## src/rtl/lite_v1_issuer_pkg.sv

```systemverilog
// Shared lite_v1 issuer definitions: instruction word layout, opcode codes and FSM states.
package lite_v1_issuer_pkg;

  localparam int unsigned INSTR_W = 20;
  localparam int unsigned OP_W    = 2;
  localparam int unsigned D1_W    = 8;
  localparam int unsigned D2_W    = 10;

  typedef enum logic [OP_W-1:0] {
    OP_D1   = 2'b00,
    OP_D2   = 2'b01,
    OP_CLR  = 2'b10,
    OP_HALT = 2'b11
  } opcode_e;

  // Field order matches the memory word: [19:18] op, [17:10] d1, [9:0] d2.
  typedef struct packed {
    opcode_e         op;
    logic [D1_W-1:0] d1;
    logic [D2_W-1:0] d2;
  } instr_t;

  typedef enum logic [2:0] {
    ST_IDLE   = 3'd0,
    ST_FETCH  = 3'd1,
    ST_DECODE = 3'd2,
    ST_ISSUE  = 3'd3,
    ST_DONE   = 3'd4
  } state_e;

  function automatic logic is_halt(input instr_t instr);
    return instr.op == OP_HALT;
  endfunction

endpackage

```

## src/rtl/lite_v1_issuer.sv

```systemverilog
// Instruction issuer: fetch one word, decode it, hold it with valid/ready until accepted.
// One instruction per three cycles with an always-ready consumer; no prefetch.
module lite_v1_issuer
  import lite_v1_issuer_pkg::*;
#(
  parameter int unsigned ADDR_W = 8,
  parameter int unsigned CNT_W  = 8
) (
  input  logic               clk,
  input  logic               rst,
  input  logic               start,
  input  logic [ADDR_W-1:0]  start_addr,
  output logic               imem_rd_en,
  output logic [ADDR_W-1:0]  imem_addr,
  input  logic [INSTR_W-1:0] imem_rdata,
  output logic               out_valid,
  input  logic               out_ready,
  output logic [OP_W-1:0]    opcode,
  output logic [D1_W-1:0]    d1,
  output logic [D2_W-1:0]    d2,
  output logic               busy,
  output logic               done,
  output logic               wrap_err,
  output logic [CNT_W-1:0]   issued_cnt
);

  localparam logic [ADDR_W-1:0] PC_LAST = '1;

  state_e             r_state;
  logic [ADDR_W-1:0]  r_pc;
  logic               r_rd_en;
  instr_t             r_instr;
  logic               r_out_valid;
  logic               r_busy;
  logic               r_done;
  logic               r_wrap_err;
  logic [CNT_W-1:0]   r_cnt;
  instr_t             w_instr;

  assign w_instr = instr_t'(imem_rdata);

  always_ff @(posedge clk) begin
    if (rst) begin
      r_state     <= ST_IDLE;
      r_pc        <= '0;
      r_rd_en     <= 1'b0;
      r_instr     <= '0;
      r_out_valid <= 1'b0;
      r_busy      <= 1'b0;
      r_done      <= 1'b0;
      r_wrap_err  <= 1'b0;
      r_cnt       <= '0;
    end else begin
      r_rd_en <= 1'b0;
      case (r_state)
        ST_IDLE, ST_DONE: begin
          if (start) begin
            r_state    <= ST_FETCH;
            r_pc       <= start_addr;
            r_rd_en    <= 1'b1;
            r_busy     <= 1'b1;
            r_done     <= 1'b0;
            r_wrap_err <= 1'b0;
            r_cnt      <= '0;
          end
        end
        ST_FETCH: begin
          r_state <= ST_DECODE;
        end
        ST_DECODE: begin
          r_instr <= w_instr;
          if (is_halt(w_instr)) begin
            r_state <= ST_DONE;
            r_busy  <= 1'b0;
            r_done  <= 1'b1;
          end else begin
            r_out_valid <= 1'b1;
            r_state     <= ST_ISSUE;
          end
        end
        ST_ISSUE: begin
          // Fields stay frozen until the handshake; the last address ends the run.
          if (r_out_valid && out_ready) begin
            r_out_valid <= 1'b0;
            r_cnt       <= r_cnt + CNT_W'(1);
            if (r_pc == PC_LAST) begin
              r_state    <= ST_DONE;
              r_busy     <= 1'b0;
              r_done     <= 1'b1;
              r_wrap_err <= 1'b1;
            end else begin
              r_pc    <= r_pc + ADDR_W'(1);
              r_rd_en <= 1'b1;
              r_state <= ST_FETCH;
            end
          end
        end
        default: begin
          r_state <= ST_IDLE;
        end
      endcase
    end
  end

  assign imem_rd_en = r_rd_en;
  assign imem_addr  = r_pc;
  assign out_valid  = r_out_valid;
  assign opcode     = r_instr.op;
  assign d1         = r_instr.d1;
  assign d2         = r_instr.d2;
  assign busy       = r_busy;
  assign done       = r_done;
  assign wrap_err   = r_wrap_err;
  assign issued_cnt = r_cnt;

endmodule

```

## config.mk

```make
export PLATFORM = ihp-sg13g2
export DESIGN_NAME = lite_v1_issuer
export DESIGN_NICKNAME = d
export VERILOG_FILES = /design/src/rtl/lite_v1_issuer_pkg.sv /design/src/rtl/lite_v1_issuer.sv
export SDC_FILE = /design/constraint.sdc
export NUM_CORES = 1
export LEC_CHECK = 0
export ABC_AREA = 1
export BUFFER_PORTS_ARGS = -buffer_cell sg13g2_buf_2
export CORE_MARGIN = 25
export CORE_UTILIZATION = 38
export CTS_BUF_LIST = sg13g2_buf_4 sg13g2_buf_8 sg13g2_buf_16
export DETAILED_ROUTE_END_ITERATION = 10
export SYNTH_ARGS = -nofsm -noshare
export SYNTH_HDL_FRONTEND = slang
export SYNTH_SLANG_ARGS = --single-unit
```

## constraint.sdc

```tcl
create_clock -name clk -period 1.55 [get_ports clk]
set_input_delay 0 -clock clk [delete_from_list [all_inputs] [get_ports clk]]
set_output_delay 0 -clock clk [all_outputs]
set_load 0.01 [all_outputs]
```

; ---- Word-level counts from Yosys, hierarchy flattened
; Cells that the tools add are included.
[word_totals]
wordCells = 67
regBits = 44
in_bits = 32
output_inout_bits = 41
[classes]
n_mux = 30
reduce_logical = 12
addsub = 2
eq_ne = 12
[op_table]
columns = cell, count
row1 = $mux W8, 5
row2 = $pmux W8 S2, 2
row3 = $add A8 B1 Y8 const B, 2
row4 = $mux W1, 13
row5 = $mux W3, 4
row6 = $ne A2 B2 Y1 const B, 6
row7 = $pmux W3 S4, 1
row8 = $eq A8 B8 Y1 const B, 1
row9 = $reduce_and A4 Y1, 2
row10 = $eq A3 B2 Y1 const B, 2
row11 = $pmux W1 S2, 3
row12 = $pmux W1 S3, 2
row13 = $reduce_and A3 Y1, 2
row14 = $reduce_and A5 Y1, 1
row15 = $reduce_bool A2 Y1, 2
row16 = $eq A3 B1 Y1 const B, 1
row17 = $eq A3 B3 Y1 const B, 1
row18 = $logic_not A3 Y1, 1
row19 = $reduce_bool A3 Y1, 1
row20 = $eq A2 B2 Y1 const B, 1
row21 = $reduce_and A2 Y1, 1
row22 = $reduce_or A2 Y1, 1
row23 = $logic_and A1 B1 Y1, 1

; ---- Depth between registers and ports, before layout
; Gate-level depths: netlist of run 1.
[logic_depth]
depth_word = 4
depth_mapped = 10

; ---- Least setup slack after synthesis of run 1
; No wires, ideal clock.
[synth_path]
kind = register to register
startpoint = register r_pc[0] (netlist: imem_addr[0])
endpoint = register r_pc[6] (netlist: imem_addr[6])
path_stages_with_launch = 10
setup_time_ns = 0.120
path_slack_ns = 0.293
required_ns = 1.430
arrival_ns = 1.138
path_cell_list = dfrbpq_1 > nand3_1 > nor3_2 > nand4_1 > nand3_1 > buf_4 > nand2_2 > nand2_2 > nand2_2 > nor2_1
[synth_via]
elab_chain_cells = 4
word_cells_on_any_way = 7
cone_classes = add/sub: 1 / eq/ne: 2 / mux: 3 / reduce/logical: 1
[synth_lines]
columns = element, line
row1 = "start, declared", lite_v1_issuer.sv:30  ; logic [ADDR_W-1:0] r_pc;
row2 = "start signal, assigned", lite_v1_issuer.sv:59  ; r_pc <= start_addr;
row3 = "start signal, assigned", lite_v1_issuer.sv:92  ; r_pc <= r_pc + ADDR_W'(1);
row4 = $add A8 B1 Y8, lite_v1_issuer.sv:92
row5 = $mux W8, lite_v1_issuer.sv:86  ; if (r_pc == PC_LAST) begin
row6 = $mux W8, lite_v1_issuer.sv:83  ; if (r_out_valid && out_ready) begin
row7 = $pmux W8 S2, lite_v1_issuer.sv:55  ; case (r_state)
; Several ways; a longest one is shown, not always the timed one. The select of a mux whose other input is x is not followed.
; A chain may end at the register's enable or synchronous reset.

; ---- Worst setup path after layout of run 1
[layout_path]
startpoint = register r_state[1]
endpoint = register r_cnt[7] (netlist: issued_cnt[7])
[layout_via]
elab_chain_cells = 4
word_cells_on_any_way = 9
cone_classes = eq/ne: 4 / mux: 1 / reduce/logical: 4
[layout_lines]
columns = element, line
row1 = "start, declared", lite_v1_issuer.sv:29  ; state_e r_state;
row2 = "start signal, assigned", lite_v1_issuer.sv:44  ; r_state <= ST_IDLE;
row3 = "start signal, assigned", lite_v1_issuer.sv:58  ; r_state <= ST_FETCH;
row4 = "start signal, assigned", lite_v1_issuer.sv:68  ; r_state <= ST_DECODE;
row5 = $eq A3 B3 Y1 / $logic_not A3 Y1 (equally long branches), lite_v1_issuer.sv:55
row6 = $reduce_or A2 Y1, lite_v1_issuer.sv:55
row7 = $ne A2 B2 Y1 (no line) / $reduce_bool A2 Y1 (equally long branches), n/a
row8 = $reduce_and A3 Y1 (no line), n/a
row9 = "end signal, assigned", lite_v1_issuer.sv:85  ; r_cnt <= r_cnt + CNT_W'(1);
row10 = "end, declared", lite_v1_issuer.sv:37  ; logic [CNT_W-1:0] r_cnt;
; Several ways; a longest one is shown, not always the timed one.

==> run metrics, run 1 <==
Filler Cells Inserted=576; Global Route Usage Sum=under 10%; DR vias=between 2000 and 2500; post-route ant nets=0; Max Transition Viols Final=0; RSZ-0062 raised after global routing=no; Tot Pwr=~2.8 mW; Die X-Extent=approximately 150 microns; n_diodes=0; share of layout cells above drive strength 1=between 20% and 30%; setup violators final=0; IO Pins=73; multi-input logic area=~1500 sq um; # rows=26; CTS root buf=buf_4; Final Hold Viols=0; initial core utilization=39.74%; syn avg cell area=about 15 sq um; Worst Clk Skew=about 0.004 ns; VDD IR-drop max=3.535 mV; max-fanout violation count=0; Final Instance Area=roughly 5500 sq um; Crit path arrival time=about 1.5 ns; Hold Crit Class=input pin to register; post-synthesis cell type count=22; Buffers on Ports=around 70; post-synthesis sequential area ratio=a little over half; Worst slew margin=between 80% and 90%; final worst path period share=roughly 87%; Area Growth Syn to Fin=38.21%; Crit Path Category=register to register; Post-CTS Hold Buffers=21; initial antenna violation count=0; drt drc=0; worst-case clock buffer depth=2; Worst Tran Pin Value=around 0.31 ns; Placeable Area=roughly 10000 sq um; layout net count=about 450; vias in the first global route=~2100; dpl cell area=approximately 5000 sq um; CTS tree=done; Skew-Pair Late Insertion Delay=~0.23 ns; Worst Path Max Fanout=7; minimum clock period=~1.4 ns; largest net degree at the start of global routing=9; number of gates resized after cts=0; Seq. cell area=~2200 sq um; P_leak=approximately 310 nW; critical path launch point type=register; Fmax=~740 MHz; GR Overflow Total=0; total clock sinks=between 40 and 50; WL per Instance=approximately 20 microns; Required @ worst endpoint=roughly 1.7 ns; RD Place Congestion=0.5030; Reg clk slew, reported paths=about 0.04 ns; Pwr per Cell Area=507.8 nW/um^2; Tap Count=0; #FFs+latches synth=44; Starting DRT DRC Count=97; Setup TNS=0 ns; Post-CTS Setup Repair Bufs=0; Die H=approximately 150 microns; total placed cells including tap cells=a little under 400; CTS Buf Count=9; max cap viols=0; Vias/cell=between 4 and 5; Mapped Area=a little under 4000 sq um; Die Footprint=around 23000 sq um; first-pass GRT wire length=around 13000 microns; Post-DP HPWL=6784 microns; CTS H-tree lvls=3; Syn Inst Count=~260; final WL=8529 microns; yosys warns=1; TritonRoute pass-1 iters=4; Worst Setup End Kind=register; fin cells=between 400 and 500; status=completed
-- per-stage QoR --
step / setup slack, ns / hold slack (ns) / util [%]
after floorplan: 0.2927 / 0.05872 / -
after global placement: 0.2897 / 0.1642 / 49.95
after detailed placement: 0.2250 / 0.1672 / 49.95
after CTS: 0.2054 / 0.006440 / 54.92
after global routing: 0.01894 / 0.02327 / 54.92
final: 0.1987 / 0.02757 / 54.92
-- flip-flops by register name, indices dropped and copies added (netlist names), 2 cells and up --
name	count
d1	8
d2	10
imem_addr	8
issued_cnt	8
opcode	2
r_state	3
-- logic make-up after synthesis --
kind of cell,share of synthesized area [%]
and+or+nand+nor,17.71
AOI/OAI and AO/OA,18.53
buffers and inverters,8.349
DFF,54.50
xor gates and xnor gates,0.7340
other,0.1835
-- path summary, 6_finish.rpt --
kind	cells after the start	endpoint	slack (ns)	from
setup / recovery	10	issued_cnt[7]	0.20	r_state[1]
hold / removal	3	r_state[0]	0.03	start
setup reg to reg	10	issued_cnt[7]	0.20	r_state[1]
hold reg to reg	2	opcode[0]	0.29	opcode[0]
-- worst max-delay path: stages, from the launching register on --
cell,delay (ns)
dfrbpq_1,0.20
inv_1,0.04
nor2_1,0.08
nand2_1,0.14
nor2_1,0.12
nor2_1,0.07
o21ai_1,0.14
inv_1,0.23
o21ai_1,0.10
nor2b_1,0.05
nor3_1,0.07
-- report_power, final --
part           total [mW]  switching, mW  internal (mW)
logic               0.517          0.292          0.225
registers            1.79         0.0592           1.73
clock network       0.473          0.251          0.221
total                2.78          0.602           2.17
-- cell usage after synthesis --
cell type / number / share of area, %
a21oi_1: 49 / 11
dfrbpq_1: 44 / 54
inv_1: 42 / 5.8
o21ai_1: 26 / 6.0
nand2_1: 22 / 4.0
nor2_1: 17 / 3.1
nand3_1: 12 / 2.8
buf_1: 10 / 1.8
nor3_1: 10 / 2.3
nand2b_1: 8 / 1.8
nor2b_1: 8 / 1.8
nand2_2: 3 / 0.83
a221oi_1: 2 / 0.73
buf_4: 2 / 0.73
a21o_1: 1 / 0.32
a22oi_1: 1 / 0.27
nand3b_1: 1 / 0.32
nand4_1: 1 / 0.28
nor3_2: 1 / 0.41
tiehi: 1 / 0.18
xnor2_1: 1 / 0.37
xor2_1: 1 / 0.37
-- final cells by class --
type | count | share of cell area [%]
Clock buffer | 9 | 2.390
Inverter | 42 | 4.182
Sequential cell | 44 | 39.43
Tie cell | 44 | 5.841
Clock inverter | 4 | 0.3983
Timing Repair Buffer | 114 | 21.01
Multi-Input combinational cell | 164 | 26.75
-- per-layer routing --
metal	track usage [%]	vias up	wire length, microns
Metal1	-	1168	-
Metal2	12.68	866	4643
Metal3	8.218	14	3789
Metal4	0.07719	0	95
Metal5	0	-	0
-- placed cells by master (no fill, tap or decap) --
cell and n:
dfrbpq_1 44, nand2_1 22, nand4_1 1, inv_1 46
a22oi_1 1, nor3_1 10, buf_2 72, nor2b_1 8
dlygate4sd3_1 21, a221oi_1 2, buf_4 9, nand3b_1 1
tiehi 44, xnor2_1 1, nor3_2 1, nand2_2 3
nand3_1 12, buf_1 21, a21oi_1 49, nand2b_1 8
a21o_1 1, nor2_1 17, o21ai_1 26, xor2_1 1
Note: power is estimated with default switching activity, not from simulation.
==> run 2: changes to the inputs <==
RECOVER_POWER = 50   (was not set)
==> run 2 against run 1 <==
Maximum frequency is 0.54% lower. Flip-flop and latch count unchanged. Global-route usage did not move. Clock-buffer cell count is the same. Non-clock buffer count is the same. Core utilization fell by 0.75 points. Critical path depth unchanged. Critical path type unchanged. Highest routed layer unchanged.
==> run metrics, run 2 (synthesis results as in run 1) <==
Die H=152.0 microns; layout net count=451; Crit Path Category=register to register; Worst Tran Pin Value=roughly 0.31 ns; Fmax=approximately 740 MHz; Tot Pwr=~2.7 mW; Combinational Power Share=between 15 and 20%; largest net degree at the start of global routing=9; # rows=26; max-fanout violation count=0; Vias/cell=about 4.9; drt drc=0; fin cells=about 420; Die X-Extent=approximately 150 microns; status=completed; leading cell type in the layout, fill and taps excluded=buf_1; Post-DP HPWL=roughly 6800 microns; CTS H-tree lvls=3; initial core utilization=about two fifths; max FFs per register=10; first-pass GRT wire length=approximately 13000 microns; WL per Instance=between 20 and 25 microns; critical path launch point type=register; total placed cells including tap cells=387; n_diodes=0; vias in the first global route=2112; DR WL Metal3=3807 microns; net load switching power=597.8 uW; Skew-Pair Late Insertion Delay=about 0.22 ns; initial antenna violation count=0; Pwr per Cell Area=just over 500 nW/um^2; Worst Path Max Fanout=7; Global Route Usage Sum=under 10%; post-place setup slack=about 0.22 ns; Tap Count=0; CTS Buf Count=9; Area Growth Syn to Fin=36.33%; P_leak=a little over 300 nW; total clock sinks=44; Placeable Area=9954 sq um; Worst Setup End Kind=register; Buffers on Ports=72; Die Footprint=about 23000 sq um; Worst slew margin=~88%; WL Metal2=4595 microns; share of layout cells above drive strength 1=a little over a tenth; Reg clk slew, reported paths=roughly 0.04 ns; Setup TNS=0 ns; worst-case clock buffer depth=2; post-route ant nets=0; Int Power=approximately 2.1 mW; Starting DRT DRC Count=90; PnR worst setup slack=0.1913 ns; DR vias=2059; IO Pins=between 70 and 80; setup violators final=0; Final Hold Viols=0; TritonRoute pass-1 iters=4; CTS tree=done; commonest cells after routing, fill and taps aside=buf_1 (62), a21oi_1 (49), inv_1 (46); Max Transition Viols Final=0; Hold Crit Class=input pin to register; Metal4 wire len=about 130 microns; final worst path period share=roughly 88%; Layout Utilization=54.17%; Post-CTS Setup Repair Bufs=0; minimum clock period=about 1.4 ns; RD Place Congestion=between 0.5 and 0.6; final WL=8532 microns; GR Overflow Total=0; RSZ-0062 raised after global routing=no; Worst Clk Skew=about 0.0035 ns; Clk pwr share=roughly 17%; Crit path arrival time=1.46 ns; Seq pwr share=between 60% and 70%; CTS root buf=buf_4; Net Sw Frac=21.76%; max cap viols=0; Required @ worst endpoint=~1.7 ns; VDD IR-drop max=around 3.8 mV
## run 2: cell count changes in the layout (fill, tap and decap cells not counted)
cell   previous run  this run
buf_1            21        62
buf_2            72        31
## run 2: timing repair
item / CTS / global route
gates resized for setup: 0 / 0
endpoints found under the setup margin: 0 / 0
endpoints found under the hold margin: 25 / 0
hold buffers: 21 / 0
## run 2: path summary, 6_finish.rpt
| check | start | end | slack, ns | cells past startpoint |
|---|---|---|---|---|
| worst max-delay path | r_state[1] | issued_cnt[7] | 0.19 | 10 |
| worst min-delay path | start | r_state[0] | 0.03 | 3 |
| worst max register to register | r_state[1] | issued_cnt[7] | 0.19 | 10 |
| worst min register to register | opcode[0] | opcode[0] | 0.29 | 2 |
## run 2: worst max-delay path, cell delays in order, from the launching register on
cell      delay (ns)
dfrbpq_1        0.20
inv_1           0.04
nor2_1          0.08
nand2_1         0.14
nor2_1          0.13
nor2_1          0.07
o21ai_1         0.14
inv_1           0.23
o21ai_1         0.10
nor2b_1         0.05
nor3_1          0.07
## run 2: cell type report
cell class	count	area, sq um
Clock buffer	9	130.6
Clock inverter	4	21.77
Fill cell	594	4561
Inverter	42	228.6
Multi-Input combinational cell	164	1462
Sequential cell	44	2156
Tie cell	44	319.3
Timing Repair Buffer	114	1074
## run 2: power groups by stage
| stage | Combinational, mW | Clock [mW] | Sequential [mW] |
|---|---|---|---|
| detailed placement | 0.491 | 0 | 1.81 |
| finish | 0.493 | 0.470 | 1.78 |
| CTS | 0.524 | 0.503 | 1.79 |
| global placement | 0.482 | 0 | 1.80 |
| global route | 0.560 | 0.545 | 1.80 |
| floorplan | 0.262 | 0 | 1.82 |
## run 2: per-layer routing
| layer | global-route usage (%) | vias up | share of wire [%] |
|---|---|---|---|
| Metal3 | 8.218 | 22 | 45 |
| Metal2 | 12.68 | 870 | 54 |
| Metal5 | 0 | - | 0 |
| Metal1 | - | 1167 | - |
| Metal4 | 0.07719 | 0 | 1.5 |
## run 2: stage by stage
stage	hold slack, ns	instance area, sq um
after global placement	0.1642	4971
final	0.03082	5392
after global routing	0.02327	5392
after floorplan	0.05872	4267
after detailed placement	0.1672	4971
after CTS	0.006440	5467
==> run 3: changes to the inputs <==
ABC_AREA = not set   (was 1)
GPL_TIMING_DRIVEN = 0   (was not set)
PLACE_DENSITY_LB_ADDON = 0.15   (was not set)
==> run 3 against run 2 <==
Highest routed layer unchanged. Non-clock buffer count increased by 11. Critical path type unchanged. Critical endpoint is now imem_addr[5]. Sequential power shrank 2%. Combinational power rose by 2%.
==> run metrics, run 3 <==
leading cell type in the layout, fill and taps excluded=buf_1; Worst Setup End Kind=register; Layout Utilization=a little under three fifths; initial antenna violation count=0; CTS H-tree lvls=3; Worst Clk Skew=0.008872 ns; Area Growth Syn to Fin=38.22%; Reg clk slew, reported paths=~0.050 ns; Skew-Pair Late Insertion Delay=between 0.2 and 0.25 ns; multi-input logic area=1673 sq um; Placeable Area=around 10000 sq um; n_diodes=0; # rows=26; RSZ-0062 raised after global routing=no; Starting DRT DRC Count=between 100 and 150; Crit path arrival time=~1.5 ns; most frequent cell after synthesis=nand2_1; VDD IR-drop max=~5.8 mV; P_leak=295.7 nW; final worst path period share=approximately nine tenths; Worst Path Max Fanout=8; Crit Path Category=register to register; Setup TNS=0 ns; cell taking the most area after synthesis=dfrbpq_1; post-route ant nets=0; synth top area cells=dfrbpq_1 (54%), a21oi_1 (9.1%), nand2_1 (8.7%); layout net count=about 450; TritonRoute pass-1 iters=4; cell repeated most along the worst path=buf_2; area share of the largest cell type after synthesis=between 50% and 60%; Buffers on Ports=just over 70; final WL=about 9600 microns; Hold Crit Class=input pin to register; minimum clock period=about 1.4 ns; status=completed; Die Footprint=around 23000 sq um; #FFs+latches synth=44; yosys warns=1; GR Overflow Total=0; Syn Inst Count=252; post-synthesis sequential area ratio=53.93%; Vias/cell=5.048; synth cell count leaders=nand2_1 (48), dfrbpq_1 (44), a21oi_1 (40); Die X-Extent=about 150 microns; Die H=~150 microns; setup violators final=0; RD Place Congestion=~0.47; max-fanout violation count=0; Top FF cell, synth=dfrbpq_1; Required @ worst endpoint=1.66 ns; critical path launch point type=register; post-synthesis cell type count=28; IO Pins=73; max cap viols=0; share of layout cells above drive strength 1=11.51%; DR vias=about 2100; Min Hold Slack=between 0.03 and 0.04 ns; worst path bufs/invs=3; Pwr per Cell Area=~490 nW/um^2; initial core utilization=between 30 and 40%; first-pass GRT wire length=between 10000 and 15000 microns; Global Route Usage Sum=under 10%; commonest cells after routing, fill and taps aside=buf_1 (65), nand2_1 (48), dfrbpq_1 (44), tiehi (44), a21oi_1 (39); CP peak stage delay=~0.24 ns; Slowest-stage cell, CP=dfrbpq_1; WL per Instance=23.00 microns; CTS root buf=buf_4; max FFs per register=10; syn avg cell area=between 15 and 20 sq um; Worst path top cell family by delay=simple AND/OR/NAND/NOR gates; Filler Cells Inserted=626; worst-case clock buffer depth=2; vias in the first global route=between 2000 and 2500; CTS Buf Count=9; post-place setup slack=between 0.009 and 0.01 ns; PnR worst setup slack=roughly 0.14 ns; Worst slew margin=88.74%; total clock sinks=between 40 and 50; largest net degree at the start of global routing=9; drt drc=0; CTS tree=done; Tap Count=0; Max Transition Viols Final=0; Mapped Area=about 4000 sq um; Post-DP HPWL=~7300 microns; Worst Tran Pin Value=about 0.28 ns; critical-path cell list=and4_1, buf_2, nand4_1, a21oi_2, buf_2, buf_2, o21ai_1, a21oi_1; Seq. cell area=between 2000 and 2500 sq um; Fmax=708.9 MHz; Final Hold Viols=0
[run 3: cell types whose count changed after synthesis, moves of 4 or more]
cell     before  now
and2_1        0    9
o21ai_1      26   17
nor2_1       17   21
nand3_1      12    4
inv_1        42    3
a21oi_1      49   40
or2_1         0    7
nand2_1      22   48
[run 3: logic make-up after synthesis]
family | Yosys count | synth area share [%]
simple gates | 117 | 24.10
flops | 44 | 53.93
other cells | 1 | 0.1816
buf+inv | 19 | 4.176
xor+xnor | 6 | 2.179
compound gates | 65 | 15.43
[run 3: worst paths after layout]
path,from,to,slack (ns),depth (start not counted)
setup / recovery,imem_addr[1],imem_addr[5],0.14,8
hold / removal,start,r_state[2],0.03,4
setup reg to reg,imem_addr[1],imem_addr[5],0.14,8
hold reg to reg,wrap_err,wrap_err,0.29,2
[run 3: what timing repair did]
action                                  in CTS  in global routing
pin swaps                                    0                  2
endpoints found under the hold margin       23                  0
endpoints found under the setup margin       2                  7
setup buffers                                0                  3
hold buffers                                23                  0
gates resized for setup                      1                  1
[run 3: routing by layer]
metal	wire (microns)	track usage [%]
Metal2	5569	15.07
Metal3	3950	8.119
Metal4	69	0
Metal5	0	0
[run 3: area by class of cell]
type,count,share of cell area (%)
sequential,44,39.01
multi-input combinational,188,30.28
timing repair buffer,109,19.15
tie,44,5.780
buffer,16,2.726
clock buffer,9,2.365
clock inverter,4,0.3941
inverter,3,0.2956
[run 3: power breakdown]
part	switching (mW)	total, mW	internal, mW
clock network	0.270	0.492	0.221
registers	0.0498	1.74	1.69
logic	0.284	0.502	0.218
total	0.604	2.73	2.13
[run 3: per-stage QoR]
stage / power (mW) / instances / instance area [sq um]
after floorplan: 2.029 / 295 / 4309
after global placement: 2.209 / 366 / 4953
after detailed placement: 2.239 / 378 / 5040
after CTS: 2.769 / 414 / 5574
after global routing: 2.873 / 417 / 5525
final: 2.732 / 417 / 5525
[run 3: worst min-delay path: stages]
cell and delay (ns):
buf_2 0.08, nor3_1 0.06, nand2_1 0.04, a21oi_1 0.05
